File: config.mk
export PLATFORM = ihp-sg13g2
export DESIGN_NAME = slot_reel_controller
export DESIGN_NICKNAME = d
export VERILOG_FILES = /design/src/rtl/slot_reel_controller.sv
export SDC_FILE = /design/constraint.sdc
export NUM_CORES = 1
export LEC_CHECK = 0
export ABC_AREA = 1
export BUFFER_PORTS_ARGS = -buffer_cell sg13g2_buf_2
export CAP_MARGIN = 25
export CORE_MARGIN = 20
export CORE_UTILIZATION = 52
export CTS_CLUSTER_DIAMETER = 120
export DETAILED_ROUTE_END_ITERATION = 8
export PLACE_DENSITY = 0.74
export SYNTH_ARGS = -nofsm -noshare
export SYNTH_HDL_FRONTEND = slang
export SYNTH_SLANG_ARGS = --single-unit
File: constraint.sdc
create_clock -name clock -period 0.9 [get_ports clock]
set_input_delay 0.045 -clock clock [delete_from_list [all_inputs] [get_ports clock]]
set_output_delay 0.045 -clock clock [all_outputs]
set_load 0.05 [all_outputs]
File: src/rtl/slot_reel_controller.sv
// Slot machine reel controller: runs three reels from start/stop buttons,
// divides the shared spinTick per reel, and judges the stopped combination.
//
// Handshake/timing contract: every button is a level input that acts once,
// on the clock edge where it is high and was low on the previous edge; a
// held button never re-triggers. spinTick is a single-cycle enable, sampled
// on the same edge. All outputs are registered; resultValid stays high from
// the judging edge until the next accepted start or reset.
//
// debugState encoding: 0 IDLE, 1 SPIN, 2 JUDGE, 3 RESULT.
module slot_reel_controller #(
    parameter int SYMBOLS    = 6,
    parameter int LEFT_DIV   = 1,
    parameter int MIDDLE_DIV = 2,
    parameter int RIGHT_DIV  = 3
) (
    input  logic       clock,
    input  logic       reset,
    input  logic       spinTick,
    input  logic       startButton,
    input  logic       stopLeft,
    input  logic       stopMiddle,
    input  logic       stopRight,
    output logic [2:0] left,
    output logic [2:0] middle,
    output logic [2:0] right,
    output logic [2:0] spinning,
    output logic [1:0] result,
    output logic       resultValid,
    output logic [1:0] debugState
);

    typedef enum logic [1:0] {
        ST_IDLE   = 2'd0,
        ST_SPIN   = 2'd1,
        ST_JUDGE  = 2'd2,
        ST_RESULT = 2'd3
    } state_t;

    state_t     state_q, state_d;

    // Reel arrays are indexed to line up with the spinning bits:
    // [2] left, [1] middle, [0] right.
    logic [2:0] reel_q [3];
    logic [2:0] reel_d [3];
    logic [3:0] cnt_q  [3];
    logic [3:0] cnt_d  [3];
    logic [2:0] spin_q, spin_d;
    logic [1:0] result_q, result_d;
    logic       valid_q, valid_d;

    logic       start_hist_q;
    logic [2:0] stop_hist_q;
    logic [2:0] stop_lvl;
    logic       start_ev;
    logic [2:0] stop_ev;

    assign stop_lvl = {stopLeft, stopMiddle, stopRight};
    assign start_ev = startButton & ~start_hist_q;
    assign stop_ev  = stop_lvl & ~stop_hist_q;

    // Last divider count before a reel advances.
    function automatic logic [3:0] div_last(input int idx);
        case (idx)
            2:       return 4'(LEFT_DIV - 1);
            1:       return 4'(MIDDLE_DIV - 1);
            default: return 4'(RIGHT_DIV - 1);
        endcase
    endfunction

    // Next symbol code, wrapping so the reserved blank code is never reached.
    function automatic logic [2:0] next_sym(input logic [2:0] s);
        return (s == 3'(SYMBOLS - 1)) ? 3'd0 : s + 3'd1;
    endfunction

    // State register.
    always_ff @(posedge clock) begin
        if (reset) begin
            state_q <= ST_IDLE;
        end else begin
            state_q <= state_d;
        end
    end

    // Next-state logic; SPIN leaves on the edge where the last reel stops.
    always_comb begin
        state_d = state_q;
        case (state_q)
            ST_IDLE:   if (start_ev) state_d = ST_SPIN;
            ST_SPIN:   if (spin_d == 3'b000) state_d = ST_JUDGE;
            ST_JUDGE:  state_d = ST_RESULT;
            ST_RESULT: if (start_ev) state_d = ST_SPIN;
            default:   state_d = ST_IDLE;
        endcase
    end

    // Output/datapath next values: reel stepping, stops, judging.
    always_comb begin
        reel_d   = reel_q;
        cnt_d    = cnt_q;
        spin_d   = spin_q;
        result_d = result_q;
        valid_d  = valid_q;
        case (state_q)
            ST_IDLE, ST_RESULT: begin
                if (start_ev) begin
                    spin_d   = 3'b111;
                    result_d = 2'b00;
                    valid_d  = 1'b0;
                    for (int i = 0; i < 3; i++) cnt_d[i] = 4'd0;
                end
            end
            ST_SPIN: begin
                for (int i = 0; i < 3; i++) begin
                    if (spin_q[i]) begin
                        // A stop on the same edge as a tick freezes the reel.
                        if (stop_ev[i]) begin
                            spin_d[i] = 1'b0;
                        end else if (spinTick) begin
                            if (cnt_q[i] == div_last(i)) begin
                                reel_d[i] = next_sym(reel_q[i]);
                                cnt_d[i]  = 4'd0;
                            end else begin
                                cnt_d[i] = cnt_q[i] + 4'd1;
                            end
                        end
                    end
                end
            end
            ST_JUDGE: begin
                valid_d = 1'b1;
                if (reel_q[2] == reel_q[1] && reel_q[1] == reel_q[0]) begin
                    result_d = 2'b11;
                end else if (reel_q[2] == reel_q[1] || reel_q[1] == reel_q[0] ||
                             reel_q[2] == reel_q[0]) begin
                    result_d = 2'b10;
                end else begin
                    result_d = 2'b01;
                end
            end
            default: ;
        endcase
    end

    // Datapath and button-history registers.
    always_ff @(posedge clock) begin
        if (reset) begin
            for (int i = 0; i < 3; i++) begin
                reel_q[i] <= 3'd0;
                cnt_q[i]  <= 4'd0;
            end
            spin_q       <= 3'b000;
            result_q     <= 2'b00;
            valid_q      <= 1'b0;
            start_hist_q <= 1'b0;
            stop_hist_q  <= 3'b000;
        end else begin
            reel_q       <= reel_d;
            cnt_q        <= cnt_d;
            spin_q       <= spin_d;
            result_q     <= result_d;
            valid_q      <= valid_d;
            start_hist_q <= startButton;
            stop_hist_q  <= stop_lvl;
        end
    end

    assign left        = reel_q[2];
    assign middle      = reel_q[1];
    assign right       = reel_q[0];
    assign spinning    = spin_q;
    assign result      = result_q;
    assign resultValid = valid_q;
    assign debugState  = state_q;

endmodule

File: ihp-sg13g2_excerpts/config.mk
# Some lines of ihp-sg13g2/config.mk
# The design's config.mk overrides what is set with ?=.
export DONT_USE_CELLS += \
sg13g2_lgcp_1 \
sg13g2_sighold \
sg13g2_slgcp_1 \
sg13g2_dfrbp_2
export CORE_MARGIN ?= 17.5
export PLACE_DENSITY ?= 0.65
export MIN_ROUTING_LAYER    ?= Metal2
export MAX_ROUTING_LAYER    ?= Metal5
File: ihp-sg13g2_excerpts/tech.lef
# Some lines of ihp-sg13g2/lef/sg13g2_tech.lef
LAYER Metal2
  TYPE ROUTING ;
  DIRECTION VERTICAL ;
  PITCH 0.48 ;
  WIDTH 0.20 ;
END Metal2
LAYER Metal3
  TYPE ROUTING ;
  DIRECTION HORIZONTAL ;
  PITCH 0.42 ;
  WIDTH 0.20 ;
END Metal3
LAYER Metal4
  TYPE ROUTING ;
  DIRECTION VERTICAL ;
  PITCH 0.48 ;
  WIDTH 0.20 ;
END Metal4
LAYER Metal5
  TYPE ROUTING ;
  DIRECTION HORIZONTAL ;
  PITCH 0.42 ;
  WIDTH 0.20 ;
END Metal5
# Some lines of ihp-sg13g2/lef/sg13g2_stdcell.lef
SITE CoreSite
  CLASS CORE ;
  SIZE 0.48 BY 3.78 ;
END CoreSite
File: ihp-sg13g2_excerpts/setRC.tcl
# Some lines of ihp-sg13g2/setRC.tcl
# Resistance in kohm and capacitance in pF, per um of wire. Final timing uses extracted values instead.
set_layer_rc -layer Metal2 -resistance 2.53519E-03 -capacitance 1.69121E-04
set_layer_rc -layer Metal3 -resistance 1.54329E-03 -capacitance 1.82832E-04
set_layer_rc -layer Metal4 -resistance 6.31424E-04 -capacitance 1.66454E-04
set_layer_rc -layer Metal5 -resistance 6.84051E-04 -capacitance 8.57431E-05
set_wire_rc -signal -resistance 2.07259E-03 -capacitance 1.73072E-04
set_wire_rc -clock -resistance 2.48603E-03 -capacitance 1.44812E-04
File: ihp-sg13g2_excerpts/cells.lib
/* An excerpt, not the whole library; the values are those that the flow read. It holds, for a
   selection of cell families, the type with the most instances after synthesis (run 1). It also
   covers part of the worst setup path after layout (run 1). Some of that path's arcs have their
   delay table, in full. Everything else is left out. */
/* ihp-sg13g2/lib/sg13g2_stdcell_typ_1p20V_25C.lib */
library (sg13g2_stdcell_typ_1p20V_25C) {
  delay_model : table_lookup;
  capacitive_load_unit (1,pf);
  leakage_power_unit : "1pW";
  time_unit : "1ns";
  voltage_unit : "1V";
  input_threshold_pct_fall : 50;
  input_threshold_pct_rise : 50;
  nom_temperature : 25;
  nom_voltage : 1.2;
  output_threshold_pct_fall : 50;
  output_threshold_pct_rise : 50;
  slew_lower_threshold_pct_fall : 20;
  slew_lower_threshold_pct_rise : 20;
  slew_upper_threshold_pct_fall : 80;
  slew_upper_threshold_pct_rise : 80;
  operating_conditions (sg13g2_stdcell_typ_1p20V_25C) {
    process : 1;
    temperature : 25;
    voltage : 1.2;
  }
  lu_table_template (TIMING_DELAY_7x7ds1) {
    variable_1 : input_net_transition;
    variable_2 : total_output_net_capacitance;
  }
  cell (sg13g2_a21oi_1) {
    area : 9.072;
    cell_leakage_power : 114.477;
    pin (Y) {
      direction : "output";
      function : "!((A1*A2)+B1)";
    }
    pin (A1) {
      direction : "input";
      capacitance : 0.00301392;
      rise_capacitance : 0.00298592;
      fall_capacitance : 0.00304192;
    }
    pin (A2) {
      direction : "input";
      capacitance : 0.00304949;
      rise_capacitance : 0.00309582;
      fall_capacitance : 0.00300316;
    }
    pin (B1) {
      direction : "input";
      capacitance : 0.00287829;
      rise_capacitance : 0.0029488;
      fall_capacitance : 0.00280779;
    }
  }
  cell (sg13g2_buf_1) {
    area : 7.2576;
    pin (X) {
      direction : "output";
      function : "A";
      timing () {
        related_pin : "A";
        timing_sense : positive_unate;
        timing_type : combinational;
        cell_fall (TIMING_DELAY_7x7ds1) {
          index_1 ("0.0186, 0.0966, 0.174, 0.3294, 0.6408, 1.263, 2.5074");
          index_2 ("0.001, 0.0234, 0.039, 0.0648, 0.108, 0.18, 0.3");
          values ( \
            "0.0526983, 0.107891, 0.142774, 0.200168, 0.296146, 0.455843, 0.722237", \
            "0.0854813, 0.142136, 0.177085, 0.234525, 0.330515, 0.491617, 0.756459", \
            "0.105421, 0.163464, 0.198522, 0.256115, 0.352066, 0.511884, 0.778005", \
            "0.132725, 0.194589, 0.229552, 0.287209, 0.383192, 0.54323, 0.809102", \
            "0.16867, 0.237272, 0.27227, 0.32979, 0.425438, 0.585066, 0.851331", \
            "0.212305, 0.292907, 0.329177, 0.387075, 0.482603, 0.641712, 0.908017", \
            "0.262584, 0.362418, 0.402889, 0.463657, 0.559591, 0.719389, 0.985341" \
          );
        }
      }
    }
    pin (A) {
      direction : "input";
      capacitance : 0.00226339;
      rise_capacitance : 0.00229273;
      fall_capacitance : 0.00223405;
    }
  }
  cell (sg13g2_dfrbpq_1) {
    area : 48.9888;
    cell_leakage_power : 510.516;
    pin (Q) {
      direction : "output";
      function : "IQ";
    }
    pin (CLK) {
      direction : "input";
      capacitance : 0.00276968;
      rise_capacitance : 0.00296935;
      fall_capacitance : 0.00253673;
    }
    pin (D) {
      direction : "input";
      capacitance : 0.00141962;
      rise_capacitance : 0.00140953;
      fall_capacitance : 0.00142972;
    }
    pin (RESET_B) {
      direction : "input";
      capacitance : 0.00508666;
      rise_capacitance : 0.00509659;
      fall_capacitance : 0.00507838;
    }
    ff (IQ,IQN) {
      clear : "RESET_B'";
      clocked_on : "CLK";
      next_state : "D";
    }
  }
  cell (sg13g2_dfrbpq_2) {
    area : 50.8032;
    pin (Q) {
      direction : "output";
      function : "IQ";
      timing () {
        related_pin : "CLK";
        timing_sense : non_unate;
        timing_type : rising_edge;
        cell_rise (TIMING_DELAY_7x7ds1) {
          index_1 ("0.0186, 0.0966, 0.174, 0.3294, 0.6408, 1.263, 2.5074");
          index_2 ("0.001, 0.0468, 0.078, 0.1296, 0.216, 0.36, 0.6");
          values ( \
            "0.167479, 0.239245, 0.282804, 0.354412, 0.474129, 0.673521, 1.006", \
            "0.205028, 0.276785, 0.320311, 0.392013, 0.511729, 0.711206, 1.04357", \
            "0.230715, 0.302456, 0.345941, 0.417511, 0.537241, 0.736556, 1.0695", \
            "0.269105, 0.340814, 0.384362, 0.455974, 0.575667, 0.774967, 1.10725", \
            "0.3243, 0.396061, 0.439583, 0.511148, 0.630938, 0.830225, 1.16242", \
            "0.400433, 0.47233, 0.515871, 0.587529, 0.707205, 0.906748, 1.23883", \
            "0.502744, 0.575123, 0.618683, 0.690349, 0.810033, 1.00941, 1.34157" \
          );
        }
      }
    }
    pin (CLK) {
      direction : "input";
      capacitance : 0.00277906;
      rise_capacitance : 0.00297907;
      fall_capacitance : 0.00254571;
    }
    pin (D) {
      direction : "input";
      capacitance : 0.00142328;
      rise_capacitance : 0.00141333;
      fall_capacitance : 0.00143324;
    }
    pin (RESET_B) {
      direction : "input";
      capacitance : 0.00513072;
      rise_capacitance : 0.00514108;
      fall_capacitance : 0.00512209;
    }
    ff (IQ,IQN) {
      clear : "RESET_B'";
      clocked_on : "CLK";
      next_state : "D";
    }
  }
  cell (sg13g2_inv_1) {
    area : 5.4432;
    cell_leakage_power : 63.0032;
    pin (Y) {
      direction : "output";
      function : "!(A)";
    }
    pin (A) {
      direction : "input";
      capacitance : 0.00286745;
      rise_capacitance : 0.0029192;
      fall_capacitance : 0.00281571;
    }
  }
  cell (sg13g2_nand2_1) {
    area : 7.2576;
    cell_leakage_power : 81.2456;
    pin (Y) {
      direction : "output";
      function : "!(A*B)";
    }
    pin (A) {
      direction : "input";
      capacitance : 0.00288593;
      rise_capacitance : 0.00292764;
      fall_capacitance : 0.00284422;
    }
    pin (B) {
      direction : "input";
      capacitance : 0.00297812;
      rise_capacitance : 0.00309603;
      fall_capacitance : 0.0028602;
    }
  }
}
; ---- Cells and area after synthesis (run 1), for the excerpt's cell types
[synth_cell_usage]
columns = lib_cell, count, total_area_um2
row1 = dfrbpq_1, 33, 1616.6
row2 = inv_1, 26, 141.5
row3 = nand2_1, 25, 181.4
row4 = a21oi_1, 24, 217.7
row5 = buf_1, 2, 14.5
row6 = types not in the excerpt (23), 101, 1023.3
row7 = all cells, 211, 3195.1

; ---- Worst setup path after layout (run 1), arc by arc
; Loads are pin plus wire capacitance. Wire resistance can move a delay away from a plain table lookup.
[layout_launch]
kind = reg-to-reg
launch_clock_arrival_ns = 0.2218
[layout_arcs]
columns = lib_cell, arc, edge_in_out, wire_delay_in_ns, input_slew_ns, fanout, load_cap_pF, arc_delay_ns
row1 = dfrbpq_2, CLK to Q, rise to rise, 0.0000, 0.0389, 2, 0.0150, 0.1992
row2 = inv_4, A to Y, rise to fall, 0.0001, 0.0436, 2, 0.0136, 0.0302
row3 = nor2_2, A to Y, fall to rise, 0.0001, 0.0202, 2, 0.0132, 0.0763
row4 = inv_2, A to Y, rise to fall, 0.0002, 0.0725, 2, 0.0071, 0.0388
row5 = buf_1, A to X, fall to fall, 0.0001, 0.0255, 1, 0.0046, 0.0644
row6 = buf_1, A to X, fall to fall, 0.0000, 0.0241, 2, 0.0186, 0.0984
row7 = nand2_1, A to Y, fall to rise, 0.0002, 0.0657, 1, 0.0054, 0.0506
row8 = nand3_1, B to Y, rise to fall, 0.0000, 0.0399, 1, 0.0096, 0.1131
row9 = nor2b_2, A to Y, fall to rise, 0.0001, 0.1061, 3, 0.0175, 0.1080
row10 = o21ai_1, A2 to Y, rise to fall, 0.0003, 0.0984, 1, 0.0045, 0.0794
row11 = nor2b_1, A to Y, fall to rise, 0.0000, 0.0620, 1, 0.0026, 0.0578
[layout_path_end]
arrival_time_ns = 1.1391
t_required_ns = 1.0029
slack_ns = -0.1362

==> summary.md, run 1 <==
| Metric | Value |
|---|---|
| Top-level port count | 24 |
| CTS root buf | buf_4 |
| Starting density of the core | 54.35% |
| Crit path launch type | flip-flop |
| Period utilization | 115.1% |
| Worst setup EP type | flip-flop |
| Pre-CTS setup slack | -0.1216 ns |
| Max_cap viols | 0 |
| First-pass GRT wire length | 9720 µm |
| Final instance area | 4576 µm² |
| Worst Path Max Fanout | 3 |
| Mean post-synth cell area | 15.14 µm² |
| Max-fanout violation count | 0 |
| Int Power | 2.948 mW |
| Tot Pwr | 3.957 mW |
| CP cell instances | inv_4 > nor2_2 > inv_2 > buf_1 > buf_1 > nand2_1 > nand3_1 > nor2b_2 > o21ai_1 > nor2b_1 |
| I/O Buffers | 23 |
| Core Box Area | 5879 µm² |
| Grt ovf | 0 |
| Initial antenna violation count | 0 |
| Inserted Diodes | 0 |
| Row cnt | 20 |
| Sw frac | 25.51% |
| Post-placement cell area | 3993 µm² |
| Residual DRC count | 0 |
| Drt wl/cell | 18.06 µm |
| Routed wl Metal4 | 204 µm |
| Share of cells above drive strength 1 | 27.61% |
| Dpl hpwl | 4491 µm |
| # Taps | 0 |
| P&R area growth vs syn | 43.21% |
| Seq cells post-synth | 33 |
| Outcome | finished, violations left |
| Mapped Cells | 211 |
| Metal3 Wirelength | 2476 µm |
| Comb pwr share | 25.0% |
| CTS tree | done |
| Critical Path RT | 1.00 ns |
| Nets | 357 |
| Max Buffers Root-to-Sink | 2 |
| Clock share of power | 19.6% |
| Worst stage delay on the critical path | 0.20 ns |
| RePlAce Congestion | 0.4940 |
| Most used cell, CP | buf_1 |
| Leakage | 105.5 nW |
| Crit path arrival time | 1.14 ns |
| TritonCTS Sinks | 33 |
| Post-synthesis cell type count | 28 |
| Slowest cell on the critical path | dfrbpq_2 |
| Failing checks | setup timing |
| Fmax | 0.9650 GHz |
| WL Metal2 | 3732 µm |
| Fin. Hold Viols | 0 |
| Largest net degree at the start of global routing | 9 |
| WS Path Type | reg2reg |
| Cell area after synthesis | 3195 µm² |
| Die span in x | 118.4 µm |
| Sum Neg Setup Slack | -2.082 ns |
| 1st-iter DRT viols | 77 |
| Final-report max-slew violation count | 0 |
| Skew-Pair Late Insertion Delay | 0.23 ns |
| Htree depth | 3 |
| Worst-margin pin slew | 0.2048 ns |
| Prevailing post-synth register cell | dfrbpq_1 |
| Critical path buffer and inverter count | 4 |
| Cell family with most CP delay | simple AND/OR/NAND/NOR gates |
| Sequential fraction of the synthesis area | 50.60% |
| Pwr dens | 864.8 nW/µm² |
| Worst Skew | 0.006078 ns |
| Vias | 1,745 |
| Sw power | 1.009 mW |
| Die area | 14,020 µm² |
| Setup-failing EPs final | 23 |
| Slew HR | 91.83% |
| Syn. warnings | 1 |
| Detailed Route WL | 6413 µm |
| Flop pwr share | 55.4% |
| GRT Util Overall | 6.295% |
| RSZ-0062 raised after global routing | yes |
| Peak supply drop | 9.853 mV |
| Chip height | 118.4 µm |
| Worst Hold Class | in2reg |
| Routed Antenna Nets | 0 |
| DRT Pass-1 Iters | 4 |
| CTS clk-pin slew, worst paths | 0.04 ns |
| Fin crit period | 1.036 ns |
| Final Worst Setup Slack | -0.1362 ns |
| Vias in the first global route | 1,717 |
| Vias per cell | 4.915 |
| Clock buffer count from CTS | 9 |
==> logic make-up after synthesis <==
group | Yosys count | synth area share, %
buffers and inverters | 33 | 6.701
and+or+nand+nor | 92 | 24.99
DFF | 33 | 50.60
AOI/OAI and AO/OA | 38 | 11.13
other | 1 | 0.2271
xor gates and xnor gates | 14 | 6.360
==> Yosys cell counts, drive strengths merged, types with 2 or more instances <==
master / number / area (µm²)
a21oi: 25 / 232.2
buf: 4 / 43.55
dfrbpq: 33 / 1617
inv: 29 / 170.6
nand2: 28 / 214.1
nand2b: 4 / 36.29
nand3: 12 / 108.9
nand3b: 2 / 25.40
nand4: 2 / 21.77
nor2: 23 / 181.4
nor2b: 7 / 70.76
nor3: 11 / 99.79
o21ai: 11 / 99.79
xnor2: 12 / 174.2
xor2: 2 / 29.03
==> final timing paths <==
check / start / end / slack [ns] / cells past startpoint
worst max-delay path: debugState[1] / debugState[1] / -0.14 / 10
worst min-delay path: reset / right[1] / 0.05 / 3
worst max register to register: debugState[1] / debugState[1] / -0.14 / 10
worst min register to register: resultValid / resultValid / 0.30 / 2
==> through the flow <==
stage | hold slack, ns | cells | util, %
6_report | 0.04666 | 355 | 77.84
5_1_grt | 0.03538 | 355 | 77.84
4_1_cts | 0.03140 | 338 | 73.52
3_5_place_dp | 0.2077 | 311 | 67.93
3_3_place_gp | 0.2081 | 311 | 67.93
2_1_floorplan | 0.1351 | 243 | -
==> tightest hold or removal path, stage by stage <==
cell	delay, ns
buf_2	0.07
a21o_1	0.09
nor2_1	0.03
==> registers in the layout (all words and copies together) (netlist names) <==
register and cells:
left 3, spinning 3, right 3, resultValid 1
middle 3, cnt_q 12, debugState 2, stop_hist_q 3
start_hist_q 1, result 2
==> cell usage in the layout, fill, tap and decap left out <==
master,count
a21o_1,1
a21oi_1,16
a21oi_2,9
a22oi_1,1
and2_1,1
buf_1,60
buf_2,31
buf_4,12
buf_8,2
dfrbpq_1,20
dfrbpq_2,13
dlygate4sd3_1,4
inv_1,31
inv_2,3
inv_4,2
nand2_1,19
nand2_2,9
nand2b_1,4
nand3_1,12
nand3b_1,2
nand4_1,2
nor2_1,15
nor2_2,8
nor2b_1,5
nor2b_2,2
nor3_1,5
nor3_2,6
nor4_2,1
o21ai_1,11
or2_1,1
tiehi,33
xnor2_1,12
xor2_1,2
==> layout make-up <==
type	instances	area, µm²
clock buffer	9	130.6
clock inverter	7	38.10
fill	270	1303
inverter	29	174.2
multi-input combinational	144	1481
sequential	33	1640
tie	33	239.5
timing repair buffer	100	872.7
==> layer usage <==
| layer | track usage, % | share of wire, % |
|---|---|---|
| Metal2 | 17.09 | 58 |
| Metal3 | 9.137 | 39 |
| Metal4 | 0 | 3.2 |
| Metal5 | 0 | 0 |
==> power by group through the flow <==
stage	combinational [mW]	sequential [mW]	clock (mW)
6_report	0.990	2.19	0.774
3_3_place_gp	0.793	2.21	0
2_1_floorplan	0.402	2.32	0
4_1_cts	0.874	2.19	0.799
3_5_place_dp	0.805	2.22	0
5_1_grt	1.07	2.20	0.863
==> timing repair <==
action,in CTS,in global routing
endpoints found under the hold margin,4,0
setup buffers,7,17
hold buffers,4,0
pin swaps,8,23
resized for setup,9,24
setup endpoints to repair,25,26
gates cloned,0,0
(Power assumes the default switching activity.)
==> run 2: changes to the inputs <==
Settings changed: CELL_PAD_IN_SITES_DETAIL_PLACEMENT from default to 1, CELL_PAD_IN_SITES_GLOBAL_PLACEMENT from default to 1, CORE_UTILIZATION 52 to 49, PLACE_DENSITY 0.74 to 0.84.
Clock period 0.9 ns to 1.2 ns, I/O delays scaled along.
==> run 2 against run 1 <==
Net effect: the run now ends clean; register-to-register slack gained 0.19 ns; design area decreased by 14%; core utilization fell by 13 points; maximum frequency is 9.3% lower; setup slack better by 0.19 ns; combinational power is 48% lower; routed wire length shrank 5.9%; flip-flop and latch count unchanged; critical path type unchanged.
==> summary.md, run 2 (synthesis results as in run 1) <==
| Metric | Value |
|---|---|
| Final instance area | 3917 µm² (-14%) |
| Residual DRC count | 0 (unchanged) |
| Max Buffers Root-to-Sink | 2 (unchanged) |
| GRT Util Overall | 6.100% (-0.19 points) |
| First-pass GRT wire length | 9604 µm (-1.2%) |
| Register area | 1620 µm² (-1.2%) |
| Fmax | 0.8757 GHz (-9.3%) |
| Starting density of the core | 52.72% (-1.6 points) |
| Pwr dens | 701.8 nW/µm² (-19%) |
| Flop2flop setup slack | 0.06 ns (+0.19 ns) |
| Tot Pwr | 2.749 mW (-31%) |
| Htree depth | 3 (unchanged) |
| Detailed Route WL | 6037 µm (-5.9%) |
| Multi-input logic area | 1357 µm² (-8.3%) |
| Largest net degree at the start of global routing | 9 (unchanged) |
| Worst Skew | 0.006306 ns (+0.0002280 ns) |
| Leakage | 116.3 nW (+10%) |
| Final Worst Setup Slack | 0.05802 ns (+0.1942 ns) |
| Grt ovf | 0 (unchanged) |
| CTS tree | done |
| Max FFs per register | 12 (unchanged) |
| DRT Pass-1 Iters | 4 (unchanged) |
| Setup-failing EPs final | 0 (-100%) |
| Fillers | 437 (+62%) |
| Dpl hpwl | 4625 µm (+3.0%) |
| Worst Hold Class | in2reg |
| Clock buffer count from CTS | 9 (unchanged) |
| Post-placement cell area | 3672 µm² (-8.0%) |
| Critical Path RT | 1.30 ns (+0.30 ns) |
| Worst-margin pin slew | 0.2215 ns (+0.01666 ns) |
| Crit path arrival time | 1.24 ns (+0.10 ns) |
| Outcome | complete, no violations |
| Pre-CTS setup slack | 0.05514 ns (+0.1767 ns) |
| CTS clk-pin slew, worst paths | 0.04 ns (about the same) |
| Fin crit period | 1.142 ns (+0.1058 ns) |
| Inserted Diodes | 0 (unchanged) |
| Skew-Pair Late Insertion Delay | 0.22 ns (about the same) |
| Chip height | 120.8 µm (+2.0%) |
| Util after Layout | 64.64% (-13 points) |
| Drt wl/cell | 20.46 µm (+13%) |
| Most frequent cells in the layout | inv_1 (33), tiehi (33), dfrbpq_1 (31), nand2_1 (25) |
| CTS root buf | buf_4 |
| Initial antenna violation count | 0 (unchanged) |
| Placed Cells | 273 (-12%) |
| Largest register by flop count | cnt_q |
| Crit path launch type | flip-flop |
| # Taps | 0 (unchanged) |
| Routed Antenna Nets | 0 (unchanged) |
| Vias in the first global route | 1,609 (-6.3%) |
| Slew HR | 91.17% (-0.66 points) |
| Period utilization | 95.16% (-20 points) |
| Non-Filler Instances | 295 (-17%) |
| Die span in x | 120.8 µm (+2.0%) |
| WS Path Type | reg2reg |
| Nets | 297 (-17%) |
| Die area | 14,580 µm² (+4.0%) |
| Top-level port count | 24 (unchanged) |
| 1st-iter DRT viols | 70 (-9.1%) |
| Fin. Hold Viols | 0 (unchanged) |
| Final-report max-slew violation count | 0 (unchanged) |
| Max-fanout violation count | 0 (unchanged) |
| Core Box Area | 6060 µm² (+3.1%) |
| Worst Path Max Fanout | 5 (+2) |
| Vias per cell | 5.183 (+5.4%) |
| Worst setup EP type | flip-flop |
| I/O Buffers | 23 (unchanged) |
| P&R area growth vs syn | 22.60% |
| Vias | 1,529 (-12%) |
| TritonCTS Sinks | 33 (unchanged) |
| Max_cap viols | 0 (unchanged) |
| Share of cells above drive strength 1 | 16.61% (-11 points) |
| RePlAce Congestion | 0.4634 (-6.2%) |
| Peak supply drop | 5.143 mV (-48%) |
| Row cnt | 20 (unchanged) |
run 2: cell count changes in the layout (fill, tap and decap cells not counted), moves of 7 or more:
cell	previous run	this run
buf_2	31	24
a21oi_1	16	24
dfrbpq_1	20	31
dfrbpq_2	13	2
buf_1	60	13
a21oi_2	9	1
run 2: power breakdown:
| part | switching, mW | internal, mW | total (mW) |
|---|---|---|---|
| registers | 0.0485 | 1.61 | 1.66 |
| clock network | 0.282 | 0.292 | 0.574 |
| logic | 0.344 | 0.175 | 0.519 |
| total | 0.674 | 2.07 | 2.75 |
run 2: worst max-delay path, cell delays in order (launching register included):
cell and delay [ns]:
dfrbpq_2 0.21, inv_4 0.03, nand2_2 0.09, nor2b_2 0.11, inv_4 0.06, nor2_2 0.07
nand3_1 0.17, buf_1 0.12, xor2_1 0.10, nor2_1 0.06
run 2: final timing paths:
check | from | endpoint | cells past startpoint
min | reset | cnt_q[11] | 2
max | debugState[1] | middle[1] | 9
min reg2reg | cnt_q[6] | cnt_q[6] | 2
max reg2reg | debugState[1] | middle[1] | 9
run 2: what timing repair did:
item | CTS | global route
setup buffers | 0 | 3
hold buffers | 3 | 0
hold endpoints to repair | 3 | 0
resized for setup | 0 | 3
setup endpoints to repair | 0 | 10
run 2: cell type report:
cell class	instances	share of cell area, %
clock inverters	7	0.9727
inverters	29	4.354
repair buffers	40	9.217
flip-flops and latches	33	41.36
clock buffers	9	3.335
tie cells	33	6.114
multi-input cells	144	34.65
run 2: routing by layer:
layer   part of all wire, %  wire (µm)  global-route usage [%]
Metal2                   58       3506                   16.72
Metal3                   40       2388                   8.707
Metal4                  2.4        142                       0
Metal5                    0          0                       0
run 2: per-stage QoR:
step | hold slack [ns] | setup TNS [ns]
floorplan | 0.1501 | 0
global placement | 0.2236 | 0
detailed placement | 0.2234 | 0
CTS | 0.009334 | 0
global route | 0.01087 | -0.01052
finish | 0.01548 | 0
==> run 3: changes to the inputs <==
Settings changed: CORE_UTILIZATION 49 to 40, PLACE_DENSITY 0.84 to 0.7.
==> run 3 against run 2 <==
Net effect: core utilization fell by 11 points; die area rose by 15%; critical path type is now in2reg; routed wire length rose by 0.73%; flip-flop and latch count did not move; sequential power barely moved; design area rose by 1.2%; register-to-register slack improved by 0.03 ns; cell count rose by 1.0%; largest cell class unchanged.
==> summary.md, run 3 (synthesis results as in run 1) <==
| Metric | Value |
|---|---|
| WL Metal2 | 3385 µm (-3.5%) |
| Worst stage delay on the critical path | 0.35 ns (+0.14 ns) |
| Crit path arrival time | 1.25 ns (about the same) |
| Sw power | 0.6796 mW (+0.79%) |
| Multi-input logic area | 1357 µm² (unchanged) |
| Clock buffer count from CTS | 9 (unchanged) |
| CP cell instances | dlygate4sd3_1 > buf_2 > inv_1 > nor2_2 > nand3_1 > buf_4 > nand2_2 > o21ai_1 > buf_2 > nor2_1 > nand2_1 > a21oi_1 |
| Vias | 1,491 (-2.5%) |
| Int Power | 2.085 mW (+0.51%) |
| GRT Util Overall | 5.359% (-0.74 points) |
| I/O Buffers | 23 (unchanged) |
| Die span in x | 129.4 µm (+7.1%) |
| Share of cells above drive strength 1 | 16.78% (+0.17 points) |
| Crit path launch type | primary input |
| Slew HR | 89.62% (-1.5 points) |
| Hold Slack | 0.1685 ns (+0.1530 ns) |
| DRT Pass-1 Iters | 4 (unchanged) |
| Worst reg2reg path depth | 7 (-2) |
| Max-fanout violation count | 0 (unchanged) |
| Initial antenna violation count | 0 (unchanged) |
| Max_cap viols | 0 (unchanged) |
| Period utilization | 96.36% (+1.2 points) |
| Slowest cell on the critical path | dlygate4sd3_1 |
| Row cnt | 22 (+10%) |
| Hold Path Stages | 4 (+2) |
| Top-level port count | 24 (unchanged) |
| Routed wl Metal4 | 56 µm (-61%) |
| Fillers | 533 (+22%) |
| Inserted Diodes | 0 (unchanged) |
| Max FFs per register | 12 (unchanged) |
| WS Path Type | in2reg |
| Vias per cell | 5.003 (-3.5%) |
| Hold_sp | spinTick |
| Metal3 Wirelength | 2639 µm (+11%) |
| Htree depth | 3 (unchanged) |
| Most used cell, CP | buf_2 |
| Sw frac | 24.58% (+0.052 points) |
| Reg-to-reg critical path endpoint | debugState[1] |
| Worst-margin pin slew | 0.2602 ns (+0.03875 ns) |
| CTS root buf | buf_4 |
| Flop2flop setup slack | 0.09 ns (+0.03 ns) |
| Worst Hold End | left[0] |
| Starting density of the core | 43.27% (-9.5 points) |
| RePlAce Congestion | 0.4726 (+2.0%) |
| Routed Antenna Nets | 0 (unchanged) |
| Most frequent cells in the layout | dfrbpq_1 (33), tiehi (33), inv_1 (32), nand2_1 (25), buf_2 (25) |
| R2r startpoint | debugState[0] |
| Flop pwr share | 59.8% (-0.5 points) |
| Worst Skew | 0.003275 ns (-0.003032 ns) |
| Max Buffers Root-to-Sink | 2 (unchanged) |
| Peak supply drop | 8.319 mV (+62%) |
| Chip height | 129.4 µm (+7.1%) |
| Largest register by flop count | cnt_q |
| Critical Path RT | 1.29 ns (about the same) |
| Clock share of power | 20.7% (-0.2 points) |
| Vias in the first global route | 1,633 (+1.5%) |
| Drt wl/cell | 20.41 µm (-0.29%) |
| 1st-iter DRT viols | 38 (-46%) |
| Non-Filler Instances | 298 (+1.0%) |
| Dpl hpwl | 4634 µm (+0.19%) |
| Grt ovf | 0 (unchanged) |
| Nets | 300 (+1.0%) |
| Worst Hold Class | in2reg |
| Worst setup EP type | flip-flop |
| Sum Neg Setup Slack | 0 ns (unchanged) |
| Final-report max-slew violation count | 0 (unchanged) |
| Register area | 1617 µm² (-0.22%) |
| Critical path buffer and inverter count | 5 (+2) |
| Fmax | 0.8648 GHz (-1.2%) |
| CTS tree | done |
| Largest net degree at the start of global routing | 9 (unchanged) |
| Pwr dens | 697.4 nW/µm² (-0.62%) |
| Detailed Route WL | 6081 µm (+0.73%) |
| Placed Cells | 274 (+0.37%) |
| Setup-failing EPs final | 0 (unchanged) |
| First-pass GRT wire length | 9662 µm (+0.60%) |
| Die area | 16,740 µm² (+15%) |
| Leakage | 199.7 nW (+72%) |
| Outcome | complete, no violations |
| CTS clk-pin slew, worst paths | 0.04 ns (about the same) |
| Residual DRC count | 0 (unchanged) |
| Fin crit period | 1.156 ns (+0.01439 ns) |
| Fin. Hold Viols | 0 (unchanged) |
| Cell family with most CP delay | buffers and inverters |
| Util after Layout | 53.69% (-11 points) |
| TritonCTS Sinks | 33 (unchanged) |
| Skew-Pair Late Insertion Delay | 0.22 ns (about the same) |
| Comb pwr share | 19.5% (+0.6 points) |
| Worst Path Max Fanout | 6 (+1) |
| P&R area growth vs syn | 24.08% |
| Core Box Area | 7385 µm² (+22%) |
| # Taps | 0 (unchanged) |
-- run 3: cell count changes in the layout (fill, tap and decap cells not counted) --
cell / before / now
dfrbpq_1: 31 / 33
dfrbpq_2: 2 / 0
dlygate4sd3_1: 3 / 5
buf_1: 13 / 12
buf_2: 24 / 25
buf_4: 9 / 10
inv_1: 33 / 32
inv_2: 1 / 2
-- run 3: how the worst max path moves through the flow --
stage	start	cells past startpoint	slack, ns	end
global route	debugState[0]	8	-0.01	debugState[0]
floorplan	debugState[0]	7	0.07	middle[1]
global placement	debugState[1]	9	0.07	cnt_q[6]
detailed placement	debugState[1]	9	0.05	cnt_q[6]
CTS	debugState[1]	9	0.04	cnt_q[6]
finish	startButton	12	0.04	cnt_q[9]
-- run 3: what timing repair did --
item                                    4_1_cts  5_1_grt
endpoints found under the setup margin        0       11
hold buffers                                  4        1
gates resized for setup                       0        2
setup buffers                                 0        3
hold endpoints to repair                      4        1
-- run 3: cell type report --
class / count / share of cell area (%)
clock buffer: 9 / 3.295
clock inverter: 7 / 0.9611
inverter: 29 / 4.348
multi-input combinational: 144 / 34.23
sequential: 33 / 40.78
tie: 33 / 6.041
timing repair buffer: 43 / 10.34
-- run 3: tightest hold or removal path, stage by stage --
cell and delay (ns):
buf_2 0.06, nor2b_2 0.10, nand3_1 0.07, a21oi_1 0.06
-- run 3: power groups by stage --
stage / clock network [mW] / logic [mW] / registers (mW)
6_report: 0.573 / 0.539 / 1.65
5_1_grt: 0.643 / 0.600 / 1.66
3_5_place_dp: 0 / 0.508 / 1.67
2_1_floorplan: 0 / 0.298 / 1.73
3_3_place_gp: 0 / 0.503 / 1.67
4_1_cts: 0.590 / 0.518 / 1.65
-- run 3: per-layer routing --
| metal | part of all wire [%] | track usage, % |
|---|---|---|
| Metal2 | 56 | 13.38 |
| Metal3 | 43 | 8.607 |
| Metal4 | 0.92 | 0 |
| Metal5 | 0 | 0 |
-- run 3: through the flow --
stage	total power, mW	cell area [µm²]	setup WS (ns)
floorplan	2.033	3427	0.06686
global placement	2.173	3680	0.07017
detailed placement	2.179	3680	0.04665
CTS	2.761	3914	0.03704
global route	2.903	3964	-0.01111
finish	2.765	3964	0.04363
